$ cat src/rtl/muldiv_sequencer.sv
// Multi-cycle signed multiply / restoring-divide sequencer producing a lo/hi result pair.
// Define MULDIV_EARLY_TERM_EN to let multiplies leave BUSY once the remaining multiplier bits are zero.
module muldiv_sequencer #(
  parameter int WIDTH = 16
) (
  input  logic             clk,
  input  logic             rst,
  input  logic             start,
  input  logic [1:0]       op,
  input  logic [WIDTH-1:0] operand_a,
  input  logic [WIDTH-1:0] operand_b,
  output logic             stall,
  output logic             done,
  output logic [1:0]       reg_write,
  output logic [WIDTH-1:0] result_lo,
  output logic [WIDTH-1:0] result_hi,
  output logic             div_by_zero
);
  localparam int CW = $clog2(WIDTH) + 1;

  typedef enum logic [1:0] {IDLE, BUSY, FIX, DONE} state_t;
  state_t state, state_nx;

  logic [CW-1:0]      cnt;
  logic [2*WIDTH-1:0] acc;      // mul: product accumulator; div: {remainder, dividend/quotient}
  logic [WIDTH-1:0]   mcand, opb;
  logic               is_div, sgn, rsgn;

  logic               valid_op, accept, last_step;
  logic [WIDTH-1:0]   mag_a, mag_b;
  logic [WIDTH:0]     mul_sum, div_trial;
  logic               div_ge;
  logic [WIDTH-1:0]   div_rem;
  logic [2*WIDTH-1:0] step_acc, acc_nx, prod_s;

  assign valid_op = (op == 2'b01) || (op == 2'b10);
  assign accept   = start && valid_op && (state == IDLE || state == DONE);
  assign mag_a    = operand_a[WIDTH-1] ? -operand_a : operand_a;
  assign mag_b    = operand_b[WIDTH-1] ? -operand_b : operand_b;

  // Shift-add: add multiplicand into the upper half, then shift the whole accumulator right.
  assign mul_sum  = {1'b0, acc[2*WIDTH-1:WIDTH]} + {1'b0, (opb[0] ? mcand : '0)};

  // Restoring divide: shift next dividend bit into the partial remainder, subtract if it fits.
  assign div_trial = {acc[2*WIDTH-1:WIDTH], acc[WIDTH-1]};
  assign div_ge    = div_trial >= {1'b0, opb};
  assign div_rem   = div_ge ? WIDTH'(div_trial - {1'b0, opb}) : div_trial[WIDTH-1:0];

  assign step_acc = is_div ? {div_rem, acc[WIDTH-2:0], div_ge}
                           : {mul_sum, acc[WIDTH-1:1]};

`ifdef MULDIV_EARLY_TERM_EN
  logic [CW-1:0] rem_shift;
  assign rem_shift = CW'(WIDTH - 1) - cnt;
  assign last_step = (cnt == CW'(WIDTH - 1)) || (!is_div && ((opb >> 1) == '0));
  // Skipped iterations would only have shifted, so apply them all at once.
  assign acc_nx    = last_step ? (step_acc >> rem_shift) : step_acc;
`else
  assign last_step = (cnt == CW'(WIDTH - 1));
  assign acc_nx    = step_acc;
`endif

  assign prod_s = sgn ? -acc : acc;

  always_comb begin
    state_nx  = state;
    stall     = 1'b0;
    done      = 1'b0;
    reg_write = 2'b00;
    case (state)
      IDLE: if (accept) state_nx = (op == 2'b10 && operand_b == '0) ? DONE : BUSY;
      BUSY: begin
        stall = 1'b1;
        if (last_step) state_nx = FIX;
      end
      FIX: begin
        stall    = 1'b1;
        state_nx = DONE;
      end
      DONE: begin
        done      = 1'b1;
        reg_write = 2'b11;
        if (accept) state_nx = (op == 2'b10 && operand_b == '0) ? DONE : BUSY;
        else        state_nx = IDLE;
      end
      default: state_nx = IDLE;
    endcase
    if (accept) stall = 1'b1;
  end

  always_ff @(posedge clk) begin
    if (rst) begin
      state       <= IDLE;
      cnt         <= '0;
      acc         <= '0;
      mcand       <= '0;
      opb         <= '0;
      is_div      <= 1'b0;
      sgn         <= 1'b0;
      rsgn        <= 1'b0;
      result_lo   <= '0;
      result_hi   <= '0;
      div_by_zero <= 1'b0;
    end else begin
      state <= state_nx;
      if (accept) begin
        cnt         <= '0;
        mcand       <= mag_a;
        opb         <= mag_b;
        is_div      <= (op == 2'b10);
        sgn         <= operand_a[WIDTH-1] ^ operand_b[WIDTH-1];
        rsgn        <= operand_a[WIDTH-1];
        div_by_zero <= 1'b0;
        acc         <= (op == 2'b10) ? {{WIDTH{1'b0}}, mag_a} : '0;
        if (op == 2'b10 && operand_b == '0) begin
          result_lo   <= '1;
          result_hi   <= operand_a;
          div_by_zero <= 1'b1;
        end
      end else if (state == BUSY) begin
        acc <= acc_nx;
        cnt <= cnt + 1'b1;
        if (!is_div) opb <= opb >> 1;
      end else if (state == FIX) begin
        if (is_div) begin
          result_lo <= sgn  ? -acc[WIDTH-1:0]       : acc[WIDTH-1:0];
          result_hi <= rsgn ? -acc[2*WIDTH-1:WIDTH] : acc[2*WIDTH-1:WIDTH];
        end else begin
          result_lo <= prod_s[WIDTH-1:0];
          result_hi <= prod_s[2*WIDTH-1:WIDTH];
        end
      end
    end
  end
endmodule

$ cat config.mk
export PLATFORM = asap7
export DESIGN_NAME = muldiv_sequencer
export DESIGN_NICKNAME = d
export VERILOG_FILES = /design/src/rtl/muldiv_sequencer.sv
export SDC_FILE = /design/constraint.sdc
export NUM_CORES = 1
export LEC_CHECK = 0
export ABC_CLOCK_PERIOD_IN_PS = 656
export BUFFER_PORTS_ARGS = -buffer_cell BUFx2_ASAP7_75t_R
export CORE_ASPECT_RATIO = 1.25
export CORE_MARGIN = 1.2
export CORE_UTILIZATION = 40
export CORNER = BC
export DETAILED_ROUTE_END_ITERATION = 16
export GPL_TIMING_DRIVEN = 1
export HOLD_SLACK_MARGIN = 2.0
export PLACE_DENSITY_LB_ADDON = 0.25
export SLEW_MARGIN = 20
export SYNTH_ARGS = -nofsm -noshare
export SYNTH_HDL_FRONTEND = slang
export SYNTH_SLANG_ARGS = --single-unit
$ cat constraint.sdc
# times in ps, capacitances in fF
create_clock -name clk -period 656 [get_ports clk]
set_clock_uncertainty 5 [all_clocks]
set_input_delay 32.8 -clock clk [delete_from_list [all_inputs] [get_ports clk]]
set_output_delay 32.8 -clock clk [all_outputs]
set_load 3 [all_outputs]
# Word level (Yosys, flattened, before mapping)
# Index checks and enable logic that the tools add are counted.
totals:
  regBits: 107
  inputBits: 37
  out_inout_bits: 37
  wordCells: 80
op_classes:
  n_addsub: 8
  n_lt_le_gt_ge: 1
  eq_ne: 11
  muxes: 34
  bitwise: 1
  reduce_logical: 14
op_table:
  columns: ["op", "count"]
  rows:
  - ["16-bit 2-to-1 mux", 20]
  - ["32-bit 2-to-1 mux", 4]
  - ["16-bit negator", 4]
  - ["32-bit negator", 1]
  - ["16-bit by 16-bit adder with 17-bit output", 1]
  - ["17-bit by 16-bit >= comparator with 1-bit output", 1]
  - ["16-bit logical NOT", 1]
  - ["16-bit subtractor", 1]
  - ["2-bit 2-to-1 mux", 5]
  - ["2-bit one-hot mux with 4 select lines", 1]
  - ["2-bit equality test, second input constant", 3]
  - ["2-bit != test, second input constant", 3]
  - ["5-bit by 1-bit adder with 5-bit output, second input constant", 1]
  - ["5-bit by 4-bit equality test with 1-bit output, second input constant", 1]
  - ["2-bit by 1-bit equality test with 1-bit output, second input constant", 2]
  - ["1-bit 2-to-1 mux", 4]
  - ["2-bit by 1-bit != test with 1-bit output, second input constant", 2]
  - ["2-bit AND reduction", 2]
  - ["2-bit nonzero test", 2]
  - ["2-bit OR reduction", 2]
  - ["1-bit logical AND", 3]
  - ["3-bit AND reduction", 1]
  - ["2-bit logical NOT", 1]
  - ["1-bit logical OR", 2]
  - ["1-bit XOR", 1]

# Depth between registers and ports, before layout
# Gate-level depths: netlist (run 1).
depth:
  word_depth: 6
  depth_mapped: 15
  ltp_nobuf: 12

# Worst setup path before layout (run 1)
# Ideal clock, no wire load.
synth_timing:
  path_type: "reg-to-reg"
  start: "register opb[0]"
  end: "register acc[25]"
  setup_ps: 15.3
  arrival_time_ps: 364.9
  required_ps: 635.7
  slack_ps: 270.7
  stages_incl_launch_ff: 16
  path_buffers: 3
  period_less_slack_ps: 385.3
  path_cell_list: "DFFHQNx1 BUFx2 BUFx2 BUFx2 OR3x1 INVx1 FAx1 AOI21x1 OA211x2 OR4x1 AO32x1 AO21x1 XOR2x2 AO32x1 OR3x1 AND3x1"
synth_via:
  elab_chain_len: 5
  elab_cells_between_ends: 8
  cone_classes: "add/sub (2); order compare (1); mux (5)"
synth_lines:
  columns: ["item", "line", "rtl"]
  rows:
  - ["start, declared", "26", "logic [WIDTH-1:0] mcand, opb;"]
  - ["start signal, assigned", "109", "opb <= mag_b;"]
  - ["start signal, assigned", "123", "if (!is_div) opb <= opb >> 1;"]
  - ["16-bit 2-to-1 mux (tied with other cells)", "42", "assign mul_sum = {1'b0, acc[2*WIDTH-1:WIDTH]} + {1'b0, (opb[0] ? mcand : '0)};"]
  - ["16-bit by 16-bit adder with 17-bit output or 16-bit 2-to-1 mux (tied branches)", "42, 47", null]
  - ["32-bit 2-to-1 mux *", "49", "assign step_acc = is_div ? {div_rem, acc[WIDTH-2:0], div_ge}"]
  - ["32-bit 2-to-1 mux *", "120", "end else if (state == BUSY) begin"]
  - ["32-bit 2-to-1 mux *", "106", "if (accept) begin"]
  - ["end signal, assigned", "114", "acc <= (op == 2'b10) ? {{WIDTH{1'b0}}, mag_a} : '0;"]
  - ["end signal, assigned", "121", "acc <= acc_nx;"]
  - ["end, declared", "25", "logic [2*WIDTH-1:0] acc;"]
# Every way passes the cells marked *; elsewhere a longest branch is shown, timed or not. The select of a mux whose other input is x is not followed.
# A chain may end at the register's enable or synchronous reset.

# Worst setup path in the final report (run 1)
layout_timing:
  start: "register state[0]"
  end: "register result_hi[12]"
layout_via:
  elab_chain_len: 5
  elab_cells_between_ends: 11
  cone_classes: "eq/ne (5); mux (1); reduce/logical (5)"
layout_lines:
  columns: ["item", "line", "rtl"]
  rows:
  - ["start, declared", "22", "state_t state, state_nx;"]
  - ["start signal, assigned", "105", "state <= state_nx;"]
  - ["2-bit equality test or 2-bit logical NOT (tied branches)", "37", "assign accept = start && valid_op && (state == IDLE || state == DONE);"]
  - ["1-bit logical OR", "37", null]
  - ["1-bit logical AND", "37", null]
  - ["2-bit by 1-bit != test with 1-bit output (no line) (tied with other cells)", null, null]
  - ["3-bit AND reduction (no line)", null, null]
  - ["end signal, assigned", "117", "result_hi <= operand_a;"]
  - ["end signal, assigned", "127", "result_hi <= rsgn ? -acc[2*WIDTH-1:WIDTH] : acc[2*WIDTH-1:WIDTH];"]
  - ["end signal, assigned", "130", "result_hi <= prod_s[2*WIDTH-1:WIDTH];"]
  - ["end, declared", "16", "output logic [WIDTH-1:0] result_hi,"]
# Parallel ways exist; a longest one is shown, timed or not.

==> run_results.csv, run 1 <==
group,metric,value,unit
yosys,synth_area,133.6,µm²
timing,fin_tns_setup,0,ps
layout,layout-drive-gt1-share,40.77,%
yosys,synth_top_area_share,23.35,%
clocking,cts_setup_buffers,0,
job,max_cap_violations,0,
worst_setup_path,cp_common_cell,"AND2x2",
worst_setup_path,path_class,"register to register",
yosys,synth_area_per_cell,0.1191,µm²
place,numPlacedInstances,1270,
timing,min_period,406.4,ps
pwr,finalPower,0.8565,mW
timing,hold_ws,5.037,ps
clocking,cts_sinks,107,
pwr,power-per-cell-area,6109,nW/µm²
clocking,cts_tree,"built",
worst_setup_path,r2r-end,"result_hi[12]",
clocking,tritoncts.num_buffers,9,
detailed_routing,routed_wl,3.136,mm
floorplanning,die_area,428.1,µm²
floorplanning,die_y,22.84,µm
timing,finalCritPeriodShare,61.94,%
layout,num-fill-cells,1771,
worst_setup_path,worstPathCellList,"INVx1, AND2x2, OR3x1, OR4x1, OA21x2, INVx2, AND3x1, AO221x1, AND2x2",
global_routing,grt_max_degree,63,
timing,slew_headroom,33.33,%
timing,fmax,2.461,GHz
pwr,p_leak,95.93,nW
worst_setup_path,slowest_delay,86,ps
yosys,ys.flop_type,"DFFHQNx1",
layout,syn2layout_area_growth,4.909,%
clocking,cts.clk_slew.worst_paths,24,ps
detailed_routing,wl_per_cell,2.425,µm
layout,area.sequential,31.20,µm²
detailed_routing,first_pass_iters,4,
worst_setup_path,critPathArrivalTime,446,ps
yosys,yosys_warnings,1,
worst_setup_path,r2r_slack,250,ps
floorplanning,start_util,40.60,%
yosys,syn_inst,1122,
yosys,async_reset_ff_share,0,%
global_routing,track_usage,8.738,%
worst_setup_path,critical-path-top-delay-family,"simple AND/OR/NAND/NOR gates",
yosys,ys_top_cells_by_area,"DFFHQNx1, XNOR2x2, AO21x1",
yosys,synth_commonest_cells,"INVx1, DFFHQNx1, AO21x1",
yosys,synth_nets,1161,
min_path,holdPathEnd,"result_hi[4]",
detailed_routing,drc,0,
clocking,cts_max_level,3,
place,dp.final_hpwl,2.320,mm
min_path,min-delay-start,"operand_a[4]",
timing,drv_slew,0,
detailed_routing,ant_nets,0,
layout,n_antenna_cell,0,
worst_setup_path,cp-end-kind,"register",
layout,multi_input_area,91.59,µm²
yosys,yosys_register_bits,107,
worst_setup_path,worst_setup_path_start_kind,"register",
detailed_routing,drtIter0Drc,256,
place,place.port_buffers,73,
floorplanning,die_w,18.75,µm
global_routing,grt_pass1_vias,9313,
clocking,cts_buffer_depth,2,
place,globalplace.congestion,0.5577,
floorplanning,num_io_pins,74,
yosys,synth.most_common_cell,"INVx1",
timing,worst_pin_slew,213.3,ps
worst_setup_path,crit_fanout,34,
worst_setup_path,slowest_stage,"OR3x1",
floorplanning,coreArea,329.1,µm²
clocking,root_buffer,"BUFx4",
min_path,hold_depth,4,
yosys,ys_seq_area_share,23.35,%
layout,final_cells,1293,
worst_setup_path,path_buf_inv,2,
min_path,min_path_type,"input pin to register",
floorplanning,rows,75,
global_routing,grt_pass1_wl,4.823,mm
timing,rsz0062_at_grt,"false",
yosys,yosys.cell_types.count,42,
pwr,irDropWorstVdd,2.251,mV
worst_setup_path,r2r-start,"state[0]",
outcome,run_status,"finished clean",
global_routing,grt_overflow,0,
layout,final_nets,1177,
detailed_routing,via_per_inst,7.776,
timing,hold_viol_final,0,
layout,final_util,42.60,%
worst_setup_path,reg2reg_depth,9,
timing,finalSetupViolations,0,
yosys,yosys.area.top_type,"DFFHQNx1",
detailed_routing,num_vias,10060,
clocking,clk_latency,53,ps
worst_setup_path,cp.required,695,ps
state kept, by name (all words and copies together), names as in the netlist, 2 cells and up:
name and count:
result_hi 16, opb 16, mcand 16, state 2
result_lo 16, cnt 5, acc 32
per-layer routing:
| metal | routed length (µm) | global-route usage (%) | share of wire [%] |
|---|---|---|---|
| M7 | 6 | 0.1684 | 0.19 |
| M4 | 186 | 1.472 | 5.9 |
| M5 | 65 | 1.865 | 2.1 |
| M2 | 1188 | 19.01 | 38 |
| M3 | 1689 | 19.43 | 54 |
| M6 | 0 | 0 | 0 |
worst register-to-register path, stage by stage (launching register included):
cell and delay (ps):
DFFHQNx1 56, INVx1 22, AND2x2 40, OR3x1 90, OR4x1 39, OA21x2 42, INVx2 48, AND3x1 26
AO221x1 15, AND2x2 15
report_power, final:
part	internal (mW)	leakage [nW]	switching (mW)
Sequential	0.282	17.5	0.0334
Clock	0.0571	1.34	0.0898
Combinational	0.207	77.1	0.187
timing repair:
item | CTS | global route
endpoints found under the hold margin | 8 | 0
gates resized for setup | 0 | 0
hold buffers | 7 | 0
cells in the final DEF, fill, tap and decap left out, types with 30 or more instances in the layout:
cell,count
NAND2x1,66
INVx1,109
NOR2x1,39
OR2x2,30
OA21x2,62
AO21x1,104
OA211x2,50
BUFx2,82
OR3x1,49
AND3x1,39
AND2x2,81
DFFHQNx1,107
XNOR2x2,98
worst max path at each step:
stage / from / endpoint / slack [ps] / cells after the start
after floorplan: opb[0] / acc[25] / 271 / 15
after global placement: state[0] / result_hi[12] / 243 / 9
after detailed placement: state[0] / result_hi[12] / 239 / 9
after CTS: state[0] / result_hi[12] / 240 / 9
after global routing: state[0] / result_hi[12] / 232 / 9
final: state[0] / result_hi[12] / 250 / 9
through the flow:
stage | instance area (µm²) | setup WS, ps
2_1_floorplan | 133.6 | 270.7
3_3_place_gp | 138.0 | 243.2
3_5_place_dp | 138.0 | 239.2
4_1_cts | 140.2 | 240.3
5_1_grt | 140.2 | 232.0
6_report | 140.2 | 249.6
layout make-up:
| type | instances | area share (%) |
|---|---|---|
| multi-input cells | 822 | 65.33 |
| flip-flops and latches | 107 | 22.25 |
| clock inverters | 2 | 0.1456 |
| inverters | 112 | 3.525 |
| clock buffers | 14 | 1.092 |
| well taps | 150 | 3.120 |
| repair buffers | 86 | 4.534 |
cell families (layout without fill, tap and decap cells):
family / count (synthesis) / after routing / synth area share, %
AOI/OAI and AO/OA: 345 / 345 / 29.70
and+or+nand+nor: 350 / 350 / 23.78
DFF: 107 / 107 / 23.35
adders and majority gates: 14 / 14 / 1.484
xor gates and xnor gates: 113 / 113 / 13.56
buffers and inverters: 193 / 214 / 8.128
Note: power is estimated with default switching activity, not from simulation.
==> inputs of run 2 (changes only) <==
ABC_CLOCK_PERIOD_IN_PS = 420   (was 656)
clock period = 420 ps   (was 656 ps; I/O delays follow)
==> run_results.csv, run 2 (synthesis results as in run 1) <==
group,metric,value,unit
place,placed_area,139.3,µm²
layout,final_cell_mix,"INVx1, DFFHQNx1, AO21x1, BUFx2, XNOR2x2",
global_routing,track_usage,8.944,%
floorplanning,die_w,18.75,µm
worst_setup_path,r2r_slack,73,ps
min_path,holdPathEnd,"acc[6]",
clocking,cts_buffer_depth,2,
layout,syn2layout_area_growth,6.874,%
worst_setup_path,path_class,"register to register",
pwr,irDropWorstVdd,3.466,mV
layout,n_antenna_cell,0,
worst_setup_path,crit_fanout,16,
global_routing,grt_pass1_vias,9403,
worst_setup_path,worst_setup_path_start_kind,"register",
timing,min_period,346.7,ps
min_path,min_path_type,"input pin to register",
worst_setup_path,r2r-start,"acc[20]",
worst_setup_path,slowest_stage,"DFFHQNx1",
place,dp.final_hpwl,2.430,mm
detailed_routing,routed_wl,3.222,mm
detailed_routing,wl_per_cell,2.434,µm
detailed_routing,m4_length,196,µm
floorplanning,num_io_pins,74,
job,max_cap_violations,0,
worst_setup_path,slowest_delay,71,ps
timing,hold_ws,5.085,ps
outcome,run_status,"finished clean",
global_routing,grt_pass1_wl,4.915,mm
place,place.port_buffers,73,
layout,largest_register_ffs,32,
layout,layout-drive-gt1-share,42.33,%
detailed_routing,via_per_inst,7.694,
clocking,cts_max_level,3,
clocking,clk_latency,53,ps
worst_setup_path,worstPathCellList,"XNOR2x2, AND2x2, AND5x1, AO21x1, AND3x1, NOR3x1, OA21x2, OR3x1, AOI221x1",
worst_setup_path,cp-end-kind,"register",
floorplanning,die_area,428.1,µm²
timing,setup_ws,73.30,ps
floorplanning,die_y,22.84,µm
clocking,cts_tree,"built",
worst_setup_path,critPathArrivalTime,381,ps
clocking,root_buffer,"BUFx4",
clocking,cts_resized,0,
worst_setup_path,critical-path-top-delay-family,"simple AND/OR/NAND/NOR gates",
timing,fin_tns_setup,0,ps
pwr,power-per-cell-area,9393,nW/µm²
worst_setup_path,reg2reg_depth,9,
timing,rsz0062_at_grt,"false",
min_path,hold_depth,4,
worst_setup_path,cp.required,455,ps
layout,top_register,"acc",
detailed_routing,m2Wirelength,1.182,mm
layout,layout_commonest_cell,"INVx1",
global_routing,grt_overflow,0,
global_routing,grt_max_degree,61,
floorplanning,start_util,40.60,%
detailed_routing,m3_length,1.766,mm
layout,final_util,43.39,%
detailed_routing,ant_nets,0,
detailed_routing,num_vias,10190,
clocking,cts_sinks,107,
floorplanning,rows,75,
clocking,cts_setup_buffers,0,
worst_setup_path,path_buf_inv,0,
floorplanning,coreArea,329.1,µm²
min_path,min-delay-start,"operand_a[6]",
pwr,p_leak,98.74,nW
layout,final_nets,1208,
place,dp_slack,75.63,ps
timing,slew_headroom,53.96,%
timing,drv_slew,0,
worst_setup_path,r2r-end,"acc[16]",
timing,worst_pin_slew,147.3,ps
detailed_routing,drtIter0Drc,250,
detailed_routing,drc,0,
clocking,tritoncts.num_buffers,9,
timing,finalSetupViolations,0,
timing,fmax,2.884,GHz
timing,finalCritPeriodShare,82.55,%
clocking,cts.clk_slew.worst_paths,25,ps
place,globalplace.congestion,0.5681,
detailed_routing,first_pass_iters,4,
layout,final_cell_area,142.8,µm²
timing,hold_viol_final,0,
-- run 2: cell types whose count changed in the layout (fill, tap and decap cells not counted), sizes merged --
cell / delta
BUF: +29
INV: +2
-- run 2: worst min-delay path: stages --
cell      delay [ps]
BUFx2             14
XNOR2x2           18
OA21x2            15
AOI211x1           7
-- run 2: routing by layer --
layer / share of wire, % / global-route usage [%]
M2: 37 / 18.93
M3: 55 / 20.32
M4: 6.1 / 1.481
M5: 2.4 / 2.049
M6: 0 / 0
M7: 0 / 0
-- run 2: report_power, final --
group	total (mW)	internal (mW)	switching, mW
clock	0.227	0.0841	0.143
combinational	0.623	0.326	0.297
sequential	0.492	0.440	0.0514
-- run 2: area by class of cell --
| type | count | area, µm² |
|---|---|---|
| fill | 1805 | 186.3 |
| multi-input combinational | 822 | 91.59 |
| sequential | 107 | 31.20 |
| timing repair buffer | 117 | 8.981 |
| inverter | 112 | 4.943 |
| tap | 150 | 4.374 |
| clock buffer | 12 | 1.341 |
| clock inverter | 4 | 0.3937 |
-- run 2: worst max path at each step --
stage	cells after the start	to	slack, ps	from
detailed placement	9	acc[26]	76	acc[20]
floorplan	15	acc[25]	35	opb[0]
CTS	9	acc[16]	75	acc[20]
finish	9	acc[16]	73	acc[20]
global route	9	acc[16]	63	acc[20]
global placement	9	acc[17]	80	acc[20]
-- run 2: per-stage QoR --
step | cells | total power, mW
floorplan | 1122 | 1.049
global placement | 1283 | 1.121
detailed placement | 1283 | 1.124
CTS | 1322 | 1.343
global route | 1324 | 1.384
finish | 1324 | 1.342
-- run 2: timing repair --
item,CTS,global route
endpoints found under the setup margin,0,0
hold buffers,23,2
hold endpoints to repair,29,3
==> inputs of run 3 (changes only) <==
ABC_CLOCK_PERIOD_IN_PS = 360   (was 420)
clock period = 360 ps   (was 420 ps; I/O delays follow)
==> run_results.csv, run 3 (synthesis results as in run 1) <==
group,metric,value,unit
detailed_routing,wl_per_cell,2.383,µm
global_routing,grt_overflow,0,
floorplanning,start_util,40.60,%
layout,syn2layout_area_growth,8.554,%
layout,final_cell_mix,"INVx1, DFFHQNx1, AO21x1, BUFx2, XNOR2x2",
detailed_routing,first_pass_iters,4,
layout,final_cells,1346,
layout,num-fill-cells,1729,
job,max_cap_violations,0,
floorplanning,rows,75,
detailed_routing,m2Wirelength,1.194,mm
worst_setup_path,critPathArrivalTime,352,ps
pwr,power-per-cell-area,10980,nW/µm²
detailed_routing,drc,0,
place,dp.final_hpwl,2.407,mm
place,place.port_buffers,73,
detailed_routing,m3_length,1.722,mm
timing,rsz0062_at_grt,"false",
timing,fin_tns_setup,0,ps
clocking,cts_tree,"built",
timing,worst_pin_slew,162.0,ps
layout,top_register,"acc",
pwr,irDropWorstVdd,3.870,mV
floorplanning,die_w,18.75,µm
timing,setup_ws,43.52,ps
floorplanning,die_y,22.84,µm
pwr,p_leak,101.5,nW
timing,finalSetupViolations,0,
detailed_routing,drtIter0Drc,231,
timing,finalCritPeriodShare,87.91,%
timing,slew_headroom,49.37,%
layout,final_util,44.08,%
layout,n_antenna_cell,0,
timing,fmax,3.160,GHz
clocking,clk_latency,54,ps
timing,min_period,316.5,ps
place,placed_area,141.1,µm²
min_path,min_path_type,"input pin to register",
timing,drv_slew,0,
detailed_routing,routed_wl,3.208,mm
place,globalplace.congestion,0.5769,
clocking,cts_setup_buffers,0,
global_routing,track_usage,9.018,%
worst_setup_path,crit_fanout,8,
floorplanning,num_io_pins,74,
layout,largest_register_ffs,32,
worst_setup_path,r2r_slack,44,ps
clocking,hold_buffers,29,
floorplanning,die_area,428.1,µm²
timing,hold_ws,4.128,ps
pwr,finalPower,1.593,mW
global_routing,grt_max_degree,61,
clocking,cts_sinks,107,
clocking,tritoncts.num_buffers,9,
clocking,cts_buffer_depth,2,
worst_setup_path,path_class,"register to register",
detailed_routing,ant_nets,0,
layout,layout_commonest_cell,"INVx1",
layout,final_cell_area,145.1,µm²
timing,hold_viol_final,0,
clocking,cts.clk_slew.worst_paths,24,ps
clocking,cts_resized,0,
detailed_routing,m4_length,202,µm
worst_setup_path,cp-end-kind,"register",
clocking,root_buffer,"BUFx4",
floorplanning,coreArea,329.1,µm²
place,dp_slack,32.45,ps
layout,final_nets,1231,
global_routing,grt_pass1_vias,9403,
worst_setup_path,worst_setup_path_start_kind,"register",
worst_setup_path,cp.required,395,ps
detailed_routing,via_per_inst,7.623,
clocking,cts_max_level,3,
global_routing,grt_pass1_wl,4.956,mm
layout,layout-drive-gt1-share,43.39,%
place,numPlacedInstances,1302,
outcome,run_status,"finished clean",
detailed_routing,num_vias,10260,
## run 3: changes by cell type in the layout (fill, tap and decap cells not counted)
cell,change
BUFx3,+16
BUFx2,+4
BUFx6f,+3
INVx5,-2
BUFx12,-1
BUFx24,+1
BUFx4f,+1
## run 3: cell type report
class / instances / area, µm² / area share, %
clock buffer: 13 / 1.662 / 1.146
timing repair buffer: 140 / 11.11 / 7.658
tap: 150 / 4.374 / 3.015
inverter: 112 / 4.943 / 3.407
clock inverter: 2 / 0.1895 / 0.1307
multi-input combinational: 822 / 91.59 / 63.14
sequential: 107 / 31.20 / 21.51
## run 3: metal layers
metal	vias to the layer above	share of wire, %	GRT usage (%)
M1	4063	-	-
M2	5687	37	19.56
M3	446	54	19.98
M4	61	6.3	1.150
M5	2	2.7	2.582
M6	2	0	0
M7	-	0	0
## run 3: worst paths after layout
path,to,cells after the start,startpoint
worst min-delay path,opb[11],5,operand_b[11]
worst min register to register,result_hi[5],1,result_hi[5]
worst max-delay path,result_hi[13],9,acc[0]
worst max register to register,result_hi[13],9,acc[0]
## run 3: critical path, stage by stage, from the launching register on
cell	delay, ps
DFFHQNx1	56
AND5x1	38
AND3x1	35
AND5x1	49
AO21x1	19
AND2x2	18
AO32x1	20
XNOR2x2	25
OA211x2	23
AOI211x1	11
## run 3: where the power goes
part	switching (mW)	internal, mW	leakage, nW
clock network	0.162	0.118	1.51
logic	0.351	0.393	82.5
registers	0.0547	0.514	17.5
total	0.568	1.02	101
